==> src/rtl/decimal_entry.sv <==
// ---------------------------------------------------------------------------
// decimal_entry
//
// Operator input path for building a decimal number one digit at a time.
// The operator sets a BCD digit on four switches and presses the digit key.
// Each accepted digit folds into a 32-bit binary accumulator as
// value*10 + digit. A commit key publishes the value with a one-cycle
// strobe, and a clear key empties the entry. The three raw pushbuttons are
// active-low; each is synchronised and debounced inside this block.
//
// Ports
//    clk           system clock, rising edge
//    reset         asynchronous reset, active low
//    digit_sw      BCD digit from switches, sampled only on a digit event
//    key_digit_n   raw pushbutton, active low, appends a digit
//    key_commit_n  raw pushbutton, active low, commits the value
//    key_clear_n   raw pushbutton, active low, clears the entry
//    value         accumulated value, zero-extended binary
//    digit_count   digits accepted in the current entry
//    value_valid   one-cycle pulse when the value is committed
//    entry_active  high while an entry is in progress
//    err           sticky error flag, cleared only by clear or reset
// ---------------------------------------------------------------------------

// ---------------------------------------------------------------------------
// key_debounce
//
// Two-flop synchroniser followed by a stability counter for one active-low
// key. The accepted level only follows the synchronised level after it has
// disagreed for DEBOUNCE_CYCLES consecutive samples. A single-cycle press
// strobe marks each accepted 1->0 transition. Releases produce no strobe.
//
// Ports
//    clk     system clock
//    reset   asynchronous reset, active low
//    key_n   raw active-low key
//    press   one-cycle strobe per debounced press
// ---------------------------------------------------------------------------
module key_debounce #(
   parameter int DEBOUNCE_CYCLES = 50000
) (
   input  logic clk,
   input  logic reset,
   input  logic key_n,
   output logic press
);

   localparam int CW = (DEBOUNCE_CYCLES > 1) ? $clog2(DEBOUNCE_CYCLES) : 1;
   localparam logic [CW-1:0] CNT_MAX = CW'(DEBOUNCE_CYCLES - 1);

   logic          sync1;
   logic          sync2;
   logic          level;
   logic          level_d;
   logic [CW-1:0] cnt;

   // Everything idles at the released level (1), so a key that is already
   // held low when reset is released is still seen as a fresh press.
   // The counter only runs while the synchronised key disagrees with the
   // accepted level; any agreement restarts the stability window, which is
   // what rejects short glitches and contact bounce.
   // The press strobe is registered off the accepted level and its delayed
   // copy, giving one clean pulse one cycle after the level flips.
   always_ff @(posedge clk or negedge reset) begin
      if (!reset) begin
         sync1   <= 1'b1;
         sync2   <= 1'b1;
         level   <= 1'b1;
         level_d <= 1'b1;
         cnt     <= '0;
         press   <= 1'b0;
      end else begin
         sync1   <= key_n;
         sync2   <= sync1;
         level_d <= level;
         press   <= level_d & ~level;
         if (sync2 == level) begin
            cnt <= '0;
         end else if (cnt == CNT_MAX) begin
            level <= sync2;
            cnt   <= '0;
         end else begin
            cnt <= cnt + CW'(1);
         end
      end
   end

endmodule

module decimal_entry #(
   parameter int DEBOUNCE_CYCLES = 50000,
   parameter int MAX_DIGITS      = 4
) (
   input  logic        clk,
   input  logic        reset,
   input  logic [3:0]  digit_sw,
   input  logic        key_digit_n,
   input  logic        key_commit_n,
   input  logic        key_clear_n,
   output logic [31:0] value,
   output logic [3:0]  digit_count,
   output logic        value_valid,
   output logic        entry_active,
   output logic        err
);

   typedef enum logic [1:0] {
      EMPTY     = 2'd0,
      ENTRY     = 2'd1,
      COMMITTED = 2'd2
   } entry_state_t;

   localparam logic [3:0] MAX_COUNT = 4'(MAX_DIGITS);

   entry_state_t state;
   entry_state_t state_next;
   logic [31:0]  value_next;
   logic [3:0]   count_next;
   logic         err_next;
   logic         valid_next;
   logic [31:0]  value_times10;

   logic digit_ev;
   logic commit_ev;
   logic clear_ev;

   key_debounce #(.DEBOUNCE_CYCLES(DEBOUNCE_CYCLES)) u_deb_digit (
      .clk   (clk),
      .reset (reset),
      .key_n (key_digit_n),
      .press (digit_ev)
   );

   key_debounce #(.DEBOUNCE_CYCLES(DEBOUNCE_CYCLES)) u_deb_commit (
      .clk   (clk),
      .reset (reset),
      .key_n (key_commit_n),
      .press (commit_ev)
   );

   key_debounce #(.DEBOUNCE_CYCLES(DEBOUNCE_CYCLES)) u_deb_clear (
      .clk   (clk),
      .reset (reset),
      .key_n (key_clear_n),
      .press (clear_ev)
   );

   // Multiply by ten as shift-and-add; the digit limit keeps the result
   // well inside 32 bits, so no overflow handling is needed.
   assign value_times10 = (value << 3) + (value << 1);

   // Next-state logic. Events are prioritised clear > commit > digit, and a
   // lower-priority event arriving in the same cycle is simply dropped.
   // An out-of-range digit or an overfull entry only raises err and leaves
   // the entry untouched, so the operator can carry on after a mistake.
   always_comb begin
      state_next = state;
      value_next = value;
      count_next = digit_count;
      err_next   = err;
      valid_next = 1'b0;

      if (clear_ev) begin
         state_next = EMPTY;
         value_next = '0;
         count_next = '0;
         err_next   = 1'b0;
      end else if (commit_ev) begin
         case (state)
            ENTRY: begin
               valid_next = 1'b1;
               state_next = COMMITTED;
            end
            EMPTY:   err_next = 1'b1;
            default: ;
         endcase
      end else if (digit_ev) begin
         if (digit_sw > 4'd9) begin
            err_next = 1'b1;
         end else if (state == ENTRY) begin
            if (digit_count < MAX_COUNT) begin
               value_next = value_times10 + {28'd0, digit_sw};
               count_next = digit_count + 4'd1;
            end else begin
               err_next = 1'b1;
            end
         end else begin
            value_next = {28'd0, digit_sw};
            count_next = 4'd1;
            state_next = ENTRY;
         end
      end
   end

   // State and output registers. entry_active is registered from the next
   // state so it always lines up with the state register.
   always_ff @(posedge clk or negedge reset) begin
      if (!reset) begin
         state        <= EMPTY;
         value        <= '0;
         digit_count  <= '0;
         err          <= 1'b0;
         value_valid  <= 1'b0;
         entry_active <= 1'b0;
      end else begin
         state        <= state_next;
         value        <= value_next;
         digit_count  <= count_next;
         err          <= err_next;
         value_valid  <= valid_next;
         entry_active <= (state_next == ENTRY);
      end
   end

endmodule

==> config.mk <==
export PLATFORM = asap7
export DESIGN_NAME = decimal_entry
export DESIGN_NICKNAME = d
export VERILOG_FILES = /design/src/rtl/decimal_entry.sv
export SDC_FILE = /design/constraint.sdc
export NUM_CORES = 1
export LEC_CHECK = 0
export ABC_AREA = 1
export BUFFER_PORTS_ARGS = -buffer_cell BUFx2_ASAP7_75t_R
export CORE_UTILIZATION = 35
export CORNER = BC
export DETAILED_ROUTE_END_ITERATION = 10
export GPL_TIMING_DRIVEN = 0
export RECOVER_POWER = 50
export REMOVE_ABC_BUFFERS = 1
export SLEW_MARGIN = 0
export SYNTH_ARGS = -nofsm -noshare
export SYNTH_HDL_FRONTEND = slang
export SYNTH_SLANG_ARGS = --single-unit
export TNS_END_PERCENT = 100
==> constraint.sdc <==
# times in ps, capacitances in fF
create_clock -name clk -period 630 [get_ports clk]
set_input_delay 63 -clock clk [delete_from_list [all_inputs] [get_ports clk]]
set_output_delay 63 -clock clk [all_outputs]
set_load 0.5 [all_outputs]
==> results by stage, run 1 <==
Clock tree:
- The clock passes through at most 2 buffers.
- The number of clock sinks is between 100 and 150.
- Clock-pin slew was measured on the worst setup and hold paths at approximately 27 ps.
- The number of buffers created by CTS is 9.
- After clock tree synthesis, the repair step resized 0 gates.
- In this run the clock root is driven by a BUFx4_ASAP7_75t_R.
- The clock tree from TritonCTS is built.
- The worst-skew pair later-pin latency is roughly 55 ps.
- The clock tree synthesis step divided the H-tree into 3 levels.

Place:
- Routability-driven placement finished with a final weighted congestion of roughly 0.57.
- The HPWL after detailed placement is 1750 um.
- Summing all placed instances gives a cell area of roughly 130 sq um.
- Prior to clock tree synthesis, the placed netlist has a worst setup slack of 246 ps.
- The count of buffers from port buffering is 47.

Finish:
- The count of nets after finishing is about 1100.
- In the final layout, the share of cells above drive strength 1 is 18.1%.
- The count of antenna diodes in the layout is 0.
- In the layout the commonest cells are INVx1_ASAP7_75t_R (169), NAND2x1_ASAP7_75t_R (126), NOR2x1_ASAP7_75t_R (118).
- The footprint of the flip-flops and latches is 39.4 sq um.
- The most common cell after layout, fill and taps aside is INVx1_ASAP7_75t_R.
- The design area is between 100 and 150 sq um.
- The multi-input combinational cells in the finished layout cover a total of roughly 70 sq um.
- The signed area change from the synthesized netlist to the final layout is 10.2%.
- The layout has 1775 filler cells.
- The core occupancy in the finished layout is 38.9%.

Detailed routing:
- The total number of vias is approximately 8000.
- After detailed routing, the average wire length per cell comes to around 1.7 um.
- The total length of routed wires is 2150 um.
- In the routed layout, each cell is associated on average with a via count of between 6 and 7.
- The count of antenna-violating nets left after detailed routing is 0.
- The top metal layer carrying routed signals is M5.
- The first-pass iteration count of the detailed router is 3.
- The DRC violation total after the first TritonRoute iteration is 86.
- The wire length on M2 is 864 um.
- The routed design uses approximately 1100 um of M3 wire.
- The number of remaining DRC errors is 0.
- The M4 wirelength from detailed routing is 113 um.

Critical path:
- The arrival time reported for the critical path endpoint is about 400 ps.
- The data required time at the worst endpoint is 670 ps.
- The start-to-end type of the worst setup path is reg2reg.
- The worst setup path is launched from a register.
- STA classifies the critical path endpoint as a register.
- The worst register-to-register path has a setup slack of 261 ps.
- Of all nets on the critical path, the largest fanout is 5.

STA:
- The number of pins with negative max-slew slack in the final report is 0.
- The transition time of the tightest slew-check pin is 199 ps.
- Setup violations remaining at the end of the flow were counted as 0.
- The time the worst path needs with I/O delays and setup is around 370 ps.
- The headroom to the max-slew limit is between 30% and 40%.
- The final hold violation count is 0.
- The setup TNS is 0 ps.
- The clock arrives with between 5 and 6 ps of skew.
- Setup repair after global routing left no endpoint under its margin.
- The setup slack after layout is roughly 260 ps.
- Of the available clock period, the critical path in the final layout requires between 50% and 60%.
- Derived from the worst setup path, the maximum achievable clock frequency is approximately 2.7 GHz.

GRT:
- Summed over all layers, the global routing overflow is 0.
- The via count of the first global-routing pass is 7399.
- The first global-routing pass estimated approximately 3500 um of wire.
- The maximum number of pins on one net before global-route repair is slightly above 50.
- The combined global-route utilization of all metal layers is roughly 6.5%.

Hold path:
- The worst min-delay path class is in2reg.

Logic synthesis:
- The average instance area after synthesis is approximately 0.13 sq um.
- Summing the sequential cell areas from Yosys gives between 30 and 40% of the chip area.
- The yosys synthesis warning count is 1.
- After synthesis the cells add up to 119 sq um.
- The area share of the largest cell type after synthesis is between 30 and 40%.
- After synthesis, the cell types taking the most area are DFFASRHQNx1_ASAP7_75t_R (33%), NAND2x1_ASAP7_75t_R (9.2%), NOR2x1_ASAP7_75t_R (8.7%).
- Synthesis produced between 900 and 1000 cells.
- The biggest area contributor in the post-synthesis netlist is DFFASRHQNx1_ASAP7_75t_R.
- The synthesized design contains 104 register bits.
- After synthesis, the netlist uses 37 different library cells.

Power and ir drop:
- The maximum ir drop on the vdd rail is around 1.2 mV.
- Dividing total power by cell area gives a power density of about 2500 mW/mm^2.
- The static leakage power is approximately 73 nW.
- The design draws approximately 320 uW.

Floorplan:
- After floorplanning, the core was sized to cover approximately 340 sq um.
- The floorplan die area is 419 sq um.
- The initial utilization of the core area, before any placement, comes to 35.3%.
- The die extent in x is between 20 and 25 um.
- The number of top-level pins is 48.
- The vertical die dimension is approximately 20 um.
- After floorplanning, the core was divided into around 70 placement rows.

Flow run:
- Across the run, the number of max-cap violations was 0.

Outcome:
- The flow ran to the end, and the final reports show no timing, DRC or antenna violations.
[cells by family after synthesis]
| family | after synthesis | share of synthesized area [%] |
|---|---|---|
| buffers and inverters | 195 | 8.53 |
| xor gates and xnor gates | 76 | 10.3 |
| adders and majority gates | 3 | 0.452 |
| AOI/OAI and AO/OA | 217 | 20.4 |
| DFF | 104 | 33.0 |
| and+or+nand+nor | 355 | 27.2 |
| other | 1 | 0.0367 |
[stage by stage]
| stage | instances | hold WS (ps) |
|---|---|---|
| floorplan | 1035 | 30.8 |
| global placement | 1218 | 31.3 |
| detailed placement | 1220 | 31.6 |
| CTS | 1236 | 2.38 |
| global route | 1238 | 0.552 |
| finish | 1238 | 4.87 |
[power by group]
| part | switching [mW] | internal, mW | leakage, nW |
|---|---|---|---|
| Sequential | 0.00176 | 0.149 | 10.8 |
| Combinational | 0.0170 | 0.00520 | 61.1 |
| Clock | 0.0987 | 0.0514 | 1.42 |
| Total | 0.118 | 0.205 | 73.3 |
[cells in the mapped netlist, drive strengths merged]
cell type    n
INV        176
NAND2      133
NOR2       126
DFFASRHQN  104
OAI21       83
AOI21       57
XOR2        57
AND3        46
AO21        45
AND2        27
BUF         19
XNOR2       19
AND4        10
OA21         9
OAI22        9
AO32         8
OR2          5
AO22         4
OR4          3
AOI211       2
FA           2
NAND3        2
NOR3         2
MAJ          1
OR5          1
TIEHI        1
[routing by layer]
| metal | GRT usage (%) | vias up |
|---|---|---|
| M3 | 14.3 | 226 |
| M4 | 1.50 | 35 |
| M2 | 14.5 | 4413 |
| M1 | - | 3161 |
| M6 | 0 | 0 |
| M5 | 1.27 | 0 |
| M7 | 0 | - |
[worst paths after layout]
check,from,end,depth (start not counted)
max,value[2]$_DFFE_PN0P_,value[22]$_DFFE_PN0P_,10
min,key_clear_n,u_deb_clear.sync1$_DFF_PN1_,1
max reg2reg,value[2]$_DFFE_PN0P_,value[22]$_DFFE_PN0P_,10
min reg2reg,u_deb_commit.sync1$_DFF_PN1_,u_deb_commit.sync2$_DFF_PN1_,1
max in group asynchronous,reset,u_deb_clear.sync1$_DFF_PN1_,4
min in group asynchronous,reset,value[31]$_DFFE_PN0P_,2
[flip-flops by register name, summed over array words and instances (netlist names)]
| register | count |
|---|---|
| u_deb_clear.cnt | 16 |
| u_deb_clear.sync2 | 1 |
| u_deb_digit.sync2 | 1 |
| state | 2 |
| u_deb_commit.sync1 | 1 |
| u_deb_clear.press | 1 |
| u_deb_digit.level_d | 1 |
| u_deb_commit.level | 1 |
| u_deb_digit.press | 1 |
| u_deb_commit.press | 1 |
| u_deb_clear.sync1 | 1 |
| u_deb_clear.level_d | 1 |
| u_deb_clear.level | 1 |
| digit_count | 4 |
| u_deb_commit.sync2 | 1 |
| err | 1 |
| u_deb_commit.cnt | 16 |
| value | 32 |
| entry_active | 1 |
| u_deb_digit.sync1 | 1 |
| value_valid | 1 |
| u_deb_commit.level_d | 1 |
| u_deb_digit.cnt | 16 |
| u_deb_digit.level | 1 |
[critical path, stage by stage (launching register included)]
cell and delay (ps):
DFFASRHQNx1_ASAP7_75t_R 64, FAx1_ASAP7_75t_R 95, FAx1_ASAP7_75t_R 55, INVx1_ASAP7_75t_R 21, NAND2x1_ASAP7_75t_R 15, OAI21x1_ASAP7_75t_R 19
AND2x4_ASAP7_75t_R 20, OAI21x1_ASAP7_75t_R 20, OAI21x1_ASAP7_75t_R 14, AND2x2_ASAP7_75t_R 19, OAI21x1_ASAP7_75t_R 8
[repair_timing]
| action | in CTS | in global routing |
|---|---|---|
| hold endpoints to repair | 0 | 2 |
| setup buffers | 0 | 0 |
| hold buffers | 0 | 2 |
[layout make-up]
cell class / instances / area share, %
Multi-Input combinational cell: 651 / 53.0
Sequential cell: 104 / 30.0
Inverter: 176 / 5.94
Tie cell: 104 / 3.46
Tap cell: 136 / 3.02
Timing Repair Buffer: 51 / 2.83
Clock inverter: 6 / 0.987
Clock buffer: 10 / 0.831
No activity file was read; power rests on OpenSTA's default activity.
==> run 2, diff against run 1 <==
==> constraint.sdc (replaced) <==
# times in ps, capacitances in fF
create_clock -name clk -period 320 [get_ports clk]
set_input_delay 32 -clock clk [delete_from_list [all_inputs] [get_ports clk]]
set_output_delay 32 -clock clk [all_outputs]
set_load 0.5 [all_outputs]
==> run 2 against run 1 <==
Combinational power is 110% higher. Critical path type unchanged. Critical endpoint unchanged. Largest cell class unchanged. Count of clock-buffer cells in the layout unchanged. Sequential cell count unchanged. Via count is 0.11% higher. Core utilization increased by 0.36 points.
==> results by stage, run 2 (synthesis gave the netlist of run 1 again) <==
Outcome:
- Run status: finished clean (unchanged).

Floorplan:
- The floorplan die area is 419 sq um (unchanged).
- The die extent in x is 20.5 um (unchanged).
- The initial cell density of the core is 35.3% (unchanged).
- The total number of placement rows came to 68 (unchanged).
- The vertical die dimension is 20.5 um (unchanged).
- The core region area is 338 sq um (unchanged).
- The number of top-level pins was 48 (unchanged).

Power and ir drop:
- The cell-internal power was 407 uW (was 205 uW).
- The fraction of power consumed by combinational cells is 7.5% (was 6.9%).
- The switching portion of total power is 36.4% (about the same).
- The portion of total power attributed to the clock network came to 46.3% (was 46.5%).
- The maximum ir drop on the vdd rail is 2.36 mV (was 1.20 mV).
- The total net switching power is 233 uW (was 118 uW).
- The static leakage power came to 74.3 nW (was 73.3 nW).
- The power density normalized to cell area is 4820 mW/mm^2 (was 2450 mW/mm^2).
- The fraction of power consumed by sequential logic was 46.2% (was 46.6%).
- The power after layout is 640 uW (was 323 uW).

GRT:
- The via count of the first global-routing pass is 7467 (was 7399).
- The wire length of the first global-routing pass is 3540 um (was 3520 um).
- The overall overflow remaining after global route is 0 (unchanged).
- The maximum number of pins on one net before global-route repair is 51 (unchanged).
- The combined global-route utilization of all metal layers is 6.58% (was 6.54%).

STA:
- The time the worst path needs with I/O delays and setup was 308 ps (was 369 ps).
- The setup-violating endpoint count in the final report came to 0 (unchanged).
- Unrepaired setup endpoints after global routing: no (unchanged).
- The number of pins with negative max-slew slack in the final report is 0 (unchanged).
- The final hold violation count came to 0 (unchanged).
- The transition time of the tightest slew-check pin was 197 ps (was 199 ps).
- The post-route clock period utilization was 96.1% (was 58.6%).
- The setup TNS is 0 ps (unchanged).
- The headroom to the max-slew limit is 38.5% (was 37.7%).
- The peak clock frequency supported by timing is 3.25 GHz (was 2.71 GHz).
- The worst clock skew on the final layout was 5.53 ps (was 5.42 ps).

Critical path:
- The element type at the critical path start is a register (unchanged).
- The highest fanout seen on the critical path is 5 (unchanged).
- The end point of the critical path is value[22]$_DFFE_PN0P_ (unchanged).
- The setup slack on the worst flop-to-flop path came to 12 ps (was 261 ps).
- The arrival time reported for the critical path endpoint is 348 ps (was 409 ps).
- The endpoint of the worst-slack reg-to-reg timing path is value[22]$_DFFE_PN0P_ (unchanged).
- The start-to-end type of the worst setup path is reg2reg (unchanged).
- The data required time at the worst endpoint is 360 ps (was 670 ps).
- The depth of the most critical reg-to-reg path is 11 (was 10).
- The category of the worst setup path capture point was a register (unchanged).
- The beginning of the critical path is value[0]$_DFFE_PN0P_ (was value[2]$_DFFE_PN0P_).
- The startpoint of the worst-slack reg-to-reg timing path is value[0]$_DFFE_PN0P_ (was value[2]$_DFFE_PN0P_).

Clock tree:
- The number of clock sinks came to 104 (unchanged).
- The worst-skew pair later-pin latency is 55 ps (about the same).
- The clock tree from TritonCTS was built (unchanged).
- The maximum level of the CTS H-tree is 3 (unchanged).
- The root buffer cell was BUFx4_ASAP7_75t_R (unchanged).
- The clock-pin slew on the worst setup and hold paths was 25 ps (was 27 ps).
- The maximum clock insertion buffer count was 2 (unchanged).
- The number of buffers created by CTS is 9 (unchanged).

Detailed routing:
- The total length of routed wires came to 2170 um (was 2150 um).
- The first-pass iteration count of the detailed router came to 4 (was 3).
- The detailed-route wire length per cell is 1.73 um (was 1.74 um).
- The count of antenna-violating nets left after detailed routing was 0 (unchanged).
- The DRC violation total after the first TritonRoute iteration was 84 (was 86).
- The total number of vias is 7844 (was 7835).
- The mean number of vias per cell was 6.26 (was 6.33).
- The number of remaining DRC errors was 0 (unchanged).

Place:
- The half-perimeter wire length of the detailed placement result was 1750 um (unchanged).
- The placer's final routability congestion estimate came to 0.567 (unchanged).
- The count of buffers from port buffering is 47 (unchanged).

Finish:
- Most frequent cells in the layout: INVx1_ASAP7_75t_R (168), NAND2x1_ASAP7_75t_R (126), NOR2x1_ASAP7_75t_R (117) (was INVx1_ASAP7_75t_R (169), NAND2x1_ASAP7_75t_R (126), NOR2x1_ASAP7_75t_R (118)).
- The share of layout cells above drive strength 1 is 19.4% (was 18.1%).
- The largest register by flop count is value (unchanged).
- The signed area change from the synthesized netlist to the final layout is 11.3% (was 10.2%).
- The count of antenna diodes in the layout is 0 (unchanged).
- The count of nets after finishing is 1123 (was 1108).
- The most common cell after layout, fill and taps aside is INVx1_ASAP7_75t_R (unchanged).
- The number of flip-flops in the largest register came to 32 (unchanged).

Hold path:
- The worst min-delay path class was in2reg (unchanged).

Flow run:
- The max-cap check violation count was 0 (unchanged).
-- run 2: power by group through the flow --
| stage | Sequential, mW | Clock, mW | Combinational [mW] |
|---|---|---|---|
| 2_1_floorplan | 0.305 | 0 | 0.0282 |
| 3_3_place_gp | 0.306 | 0 | 0.0425 |
| 3_5_place_dp | 0.306 | 0 | 0.0464 |
| 4_1_cts | 0.296 | 0.307 | 0.0508 |
| 5_1_grt | 0.296 | 0.318 | 0.0514 |
| 6_report | 0.296 | 0.296 | 0.0479 |
-- run 2: stage by stage --
stage	setup slack, ps	cell area [sq um]	util, %	hold slack, ps	instances
2_1_floorplan	-8.42	121	-	6.21	1035
3_3_place_gp	-43.7	129	38.1	31.3	1218
3_5_place_dp	-45.8	129	38.3	31.6	1220
4_1_cts	0.208	133	39.4	0.969	1252
5_1_grt	3.08	133	39.3	2.82	1253
6_report	12.4	133	39.3	7.51	1253
-- run 2: layout make-up --
class | instances | area [sq um]
fill | 1780 | 205
multi-input combinational | 651 | 69.7
sequential | 104 | 39.4
inverter | 176 | 7.83
timing repair buffer | 66 | 4.86
tie | 104 | 4.55
tap | 136 | 3.97
clock inverter | 6 | 1.30
clock buffer | 10 | 1.09
-- run 2: per-layer routing --
metal	wire [um]	global-route usage, %	vias to the layer above
M2	872	14.5	4403
M1	-	-	3191
M6	0	0	0
M5	30	1.27	0
M3	1160	14.5	215
M4	106	1.51	35
M7	0	0	-
-- run 2: worst min-delay path by stage --
stage / startpoint / endpoint / cells after the start
detailed placement: u_deb_commit.sync1$_DFF_PN1_ / u_deb_commit.sync2$_DFF_PN1_ / 1
global route: digit_sw[3] / value[3]$_DFFE_PN0P_ / 3
CTS: reset / value[29]$_DFFE_PN0P_ / 4
floorplan: reset / u_deb_clear.level$_DFFE_PN1P_ / 0
finish: digit_sw[3] / value[3]$_DFFE_PN0P_ / 3
global placement: u_deb_digit.sync1$_DFF_PN1_ / u_deb_digit.sync2$_DFF_PN1_ / 1
-- run 2: repair_timing --
action,in CTS,in global routing
gates cloned,0,0
setup buffers,2,1
endpoints found under the hold margin,21,0
hold buffers,14,0
endpoints found under the setup margin,22,6
resized for setup,3,0
pin swaps,1,1
-- run 2: worst max-delay path, cell delays in order, from the launching register on --
cell                     delay (ps)
DFFASRHQNx1_ASAP7_75t_R          55
FAx1_ASAP7_75t_R                 52
BUFx3_ASAP7_75t_R                19
FAx1_ASAP7_75t_R                 30
INVx1_ASAP7_75t_R                19
NAND2x1_ASAP7_75t_R              15
OAI21x1_ASAP7_75t_R              19
AND2x4_ASAP7_75t_R               20
OAI21x1_ASAP7_75t_R              20
OAI21x1_ASAP7_75t_R              14
AND2x2_ASAP7_75t_R               19
OAI21x1_ASAP7_75t_R               8
==> run 3, diff against run 2 <==
--- a/config.mk
+++ b/config.mk
@@ -9,6 +9,7 @@
 export BUFFER_PORTS_ARGS = -buffer_cell BUFx2_ASAP7_75t_R
 export CORE_UTILIZATION = 35
 export CORNER = BC
+export CTS_BUF_LIST = BUFx8_ASAP7_75t_R
 export DETAILED_ROUTE_END_ITERATION = 10
 export GPL_TIMING_DRIVEN = 0
 export RECOVER_POWER = 50
@@ -17,4 +18,3 @@
 export SYNTH_ARGS = -nofsm -noshare
 export SYNTH_HDL_FRONTEND = slang
 export SYNTH_SLANG_ARGS = --single-unit
-export TNS_END_PERCENT = 100
==> run 3 against run 2 <==
Via count rose by 0.56%. Sequential share of layout area shrank 0.081 points. Sequential cell count unchanged. Setup slack worse by 3.2 ps. Clock power rose by 21%. Critical path type unchanged. Largest power group is now the clock network. Highest routed layer unchanged.
==> results by stage, run 3 (synthesis gave the netlist of run 1 again) <==
Floorplan:
- The die extent in x is 20.5 um (unchanged).
- The vertical die dimension came to 20.5 um (unchanged).
- The number of top-level pins is 48 (unchanged).
- The floorplan die area is 419 sq um (unchanged).
- The core region area is 338 sq um (unchanged).
- The initial cell density of the core is 35.3% (unchanged).
- The total number of placement rows came to 68 (unchanged).

Finish:
- The number of flip-flops in the largest register came to 32 (unchanged).
- The most common cell after layout, fill and taps aside was INVx1_ASAP7_75t_R (unchanged).
- The largest register by flop count is value (unchanged).
- The count of antenna diodes in the layout is 0 (unchanged).
- The count of nets after finishing is 1119 (was 1123).
- The share of layout cells above drive strength 1 is 19.1% (was 19.4%).
- The signed area change from the synthesized netlist to the final layout is 11.6% (was 11.3%).
- The final cell count without fillers is 1249 (was 1253).
- Most frequent cells in the layout: INVx1_ASAP7_75t_R (168), NAND2x1_ASAP7_75t_R (126), NOR2x1_ASAP7_75t_R (117) (unchanged).
- The core occupancy in the finished layout is 39.4% (was 39.3%).

Detailed routing:
- The number of remaining DRC errors is 0 (unchanged).
- The DRC violation total after the first TritonRoute iteration is 89 (was 84).
- The total number of vias is 7888 (was 7844).
- The count of antenna-violating nets left after detailed routing is 0 (unchanged).
- The mean number of vias per cell was 6.32 (was 6.26).
- The total length of routed wires was 2170 um (about the same).
- The detailed-route wire length per cell is 1.74 um (was 1.73 um).
- The first-pass iteration count of the detailed router was 3 (was 4).

Power and ir drop:
- The power after layout is 702 uW (was 640 uW).
- The maximum ir drop on the vdd rail is 2.49 mV (was 2.36 mV).
- The static leakage power is 74.8 nW (was 74.3 nW).
- The power density normalized to cell area is 5270 mW/mm^2 (was 4820 mW/mm^2).

STA:
- Unrepaired setup endpoints after global routing: no (unchanged).
- The peak clock frequency supported by timing is 3.22 GHz (was 3.25 GHz).
- The worst clock skew on the final layout came to 4.43 ps (was 5.53 ps).
- The time the worst path needs with I/O delays and setup is 311 ps (was 308 ps).
- The setup slack after layout was 9.19 ps (was 12.4 ps).
- The post-route clock period utilization is 97.1% (was 96.1%).
- The headroom to the max-slew limit came to 40.2% (was 38.5%).
- The setup-violating endpoint count in the final report was 0 (unchanged).
- The final hold violation count came to 0 (unchanged).
- The number of pins with negative max-slew slack in the final report is 0 (unchanged).
- The transition time of the tightest slew-check pin came to 191 ps (was 197 ps).

Hold path:
- The worst min-delay path class is in2reg (unchanged).
- The startpoint of the lowest-slack hold path is key_commit_n (was digit_sw[3]).
- The worst min-delay path endpoint is u_deb_commit.sync1$_DFF_PN1_ (was value[3]$_DFFE_PN0P_).
- The number of cells on the worst hold path is 3 (unchanged).

Clock tree:
- The number of clock sinks came to 104 (unchanged).
- The number of buffers created by CTS is 9 (unchanged).
- The clock tree from TritonCTS is built (unchanged).
- The root buffer cell is BUFx8_ASAP7_75t_R (was BUFx4_ASAP7_75t_R).
- The maximum clock insertion buffer count is 2 (unchanged).
- The clock-pin slew on the worst setup and hold paths is 19 ps (was 25 ps).
- The maximum level of the CTS H-tree is 3 (unchanged).
- The worst-skew pair later-pin latency is 46 ps (was 55 ps).

Critical path:
- The element type at the critical path start is a register (unchanged).
- The start-to-end type of the worst setup path is reg2reg (unchanged).
- The depth of the most critical reg-to-reg path is 11 (unchanged).
- The endpoint of the worst-slack reg-to-reg timing path is value[22]$_DFFE_PN0P_ (unchanged).
- The setup slack on the worst flop-to-flop path is 9 ps (was 12 ps).
- The highest fanout seen on the critical path is 5 (unchanged).
- The startpoint of the worst-slack reg-to-reg timing path is value[0]$_DFFE_PN0P_ (unchanged).
- The arrival time reported for the critical path endpoint was 342 ps (was 348 ps).
- The data required time at the worst endpoint was 351 ps (was 360 ps).
- The category of the worst setup path capture point is a register (unchanged).

GRT:
- The wire length of the first global-routing pass was 3530 um (was 3540 um).
- The combined global-route utilization of all metal layers is 6.58% (about the same).
- The via count of the first global-routing pass is 7480 (was 7467).
- The overall overflow remaining after global route is 0 (unchanged).
- The maximum number of pins on one net before global-route repair was 51 (unchanged).

Place:
- The placer's final routability congestion estimate came to 0.567 (unchanged).
- The setup slack at placement was -45.8 ps (unchanged).
- The number of cells after detailed placement is 1220 (unchanged).
- The half-perimeter wire length of the detailed placement result is 1750 um (unchanged).
- The count of buffers from port buffering is 47 (unchanged).

Outcome:
- Run status: finished clean (unchanged).

Flow run:
- The max-cap check violation count came to 0 (unchanged).
run 3: cell types whose count changed in the layout (fill, tap and decap cells not counted), sizes merged:
cell	previous run	this run
BUF	76	72
run 3: critical path, cell delays in order (launching register included):
cell,delay (ps)
DFFASRHQNx1_ASAP7_75t_R,55
FAx1_ASAP7_75t_R,54
BUFx3_ASAP7_75t_R,19
FAx1_ASAP7_75t_R,30
INVx1_ASAP7_75t_R,19
NAND2x1_ASAP7_75t_R,15
OAI21x1_ASAP7_75t_R,19
AND2x4_ASAP7_75t_R,20
OAI21x1_ASAP7_75t_R,20
OAI21x1_ASAP7_75t_R,14
AND2x2_ASAP7_75t_R,19
OAI21x1_ASAP7_75t_R,8
run 3: metrics by stage:
step	hold slack, ps	instance area (sq um)	setup TNS (ps)
final	6.10	133	0
after global placement	31.3	129	-520
after floorplan	6.21	121	-17.9
after CTS	4.20	134	0
after detailed placement	31.6	129	-537
after global routing	3.18	133	0
run 3: worst max path at each step:
stage                               startpoint               endpoint  slack, ps  cells after the start
final                     value[0]$_DFFE_PN0P_  value[22]$_DFFE_PN0P_          9                     11
after global routing      value[0]$_DFFE_PN0P_  value[22]$_DFFE_PN0P_        0.3                     11
after CTS                 value[2]$_DFFE_PN0P_  value[22]$_DFFE_PN0P_        0.2                     11
after detailed placement  value[2]$_DFFE_PN0P_  value[30]$_DFFE_PN0P_        -46                     10
after global placement    value[2]$_DFFE_PN0P_  value[30]$_DFFE_PN0P_        -44                     10
after floorplan           value[2]$_DFFE_PN0P_  value[22]$_DFFE_PN0P_         -8                     10
run 3: per-layer routing:
metal  vias to the layer above  global-route usage, %  routed length, um
M7                           -                      0                  0
M6                           0                      0                  0
M5                           0                   1.36                 32
M4                          37                   1.44                111
M3                         223                   14.4               1160
M2                        4445                   14.5                870
M1                        3183                      -                  -
run 3: repair_timing:
action                                 4_1_cts  5_1_grt
gates resized for setup                      3        0
setup endpoints to repair                   22        6
endpoints found under the hold margin       19        0
hold buffers                                10        0
pin swaps                                    1        0
setup buffers                                2        1
run 3: layout make-up:
cell class	count	area, sq um
fill	1786	205
multi-input combinational	651	69.7
sequential	104	39.4
inverter	176	7.83
timing repair buffer	62	4.56
tie	104	4.55
tap	136	3.97
clock buffer	10	1.75
clock inverter	6	1.30
run 3: report_power, final:
group          switching [mW]  total (mW)  leakage, nW  internal (mW)
logic                  0.0344      0.0469         61.9         0.0125
registers             0.00347       0.297         10.8          0.294
clock network           0.198       0.358         2.10          0.160
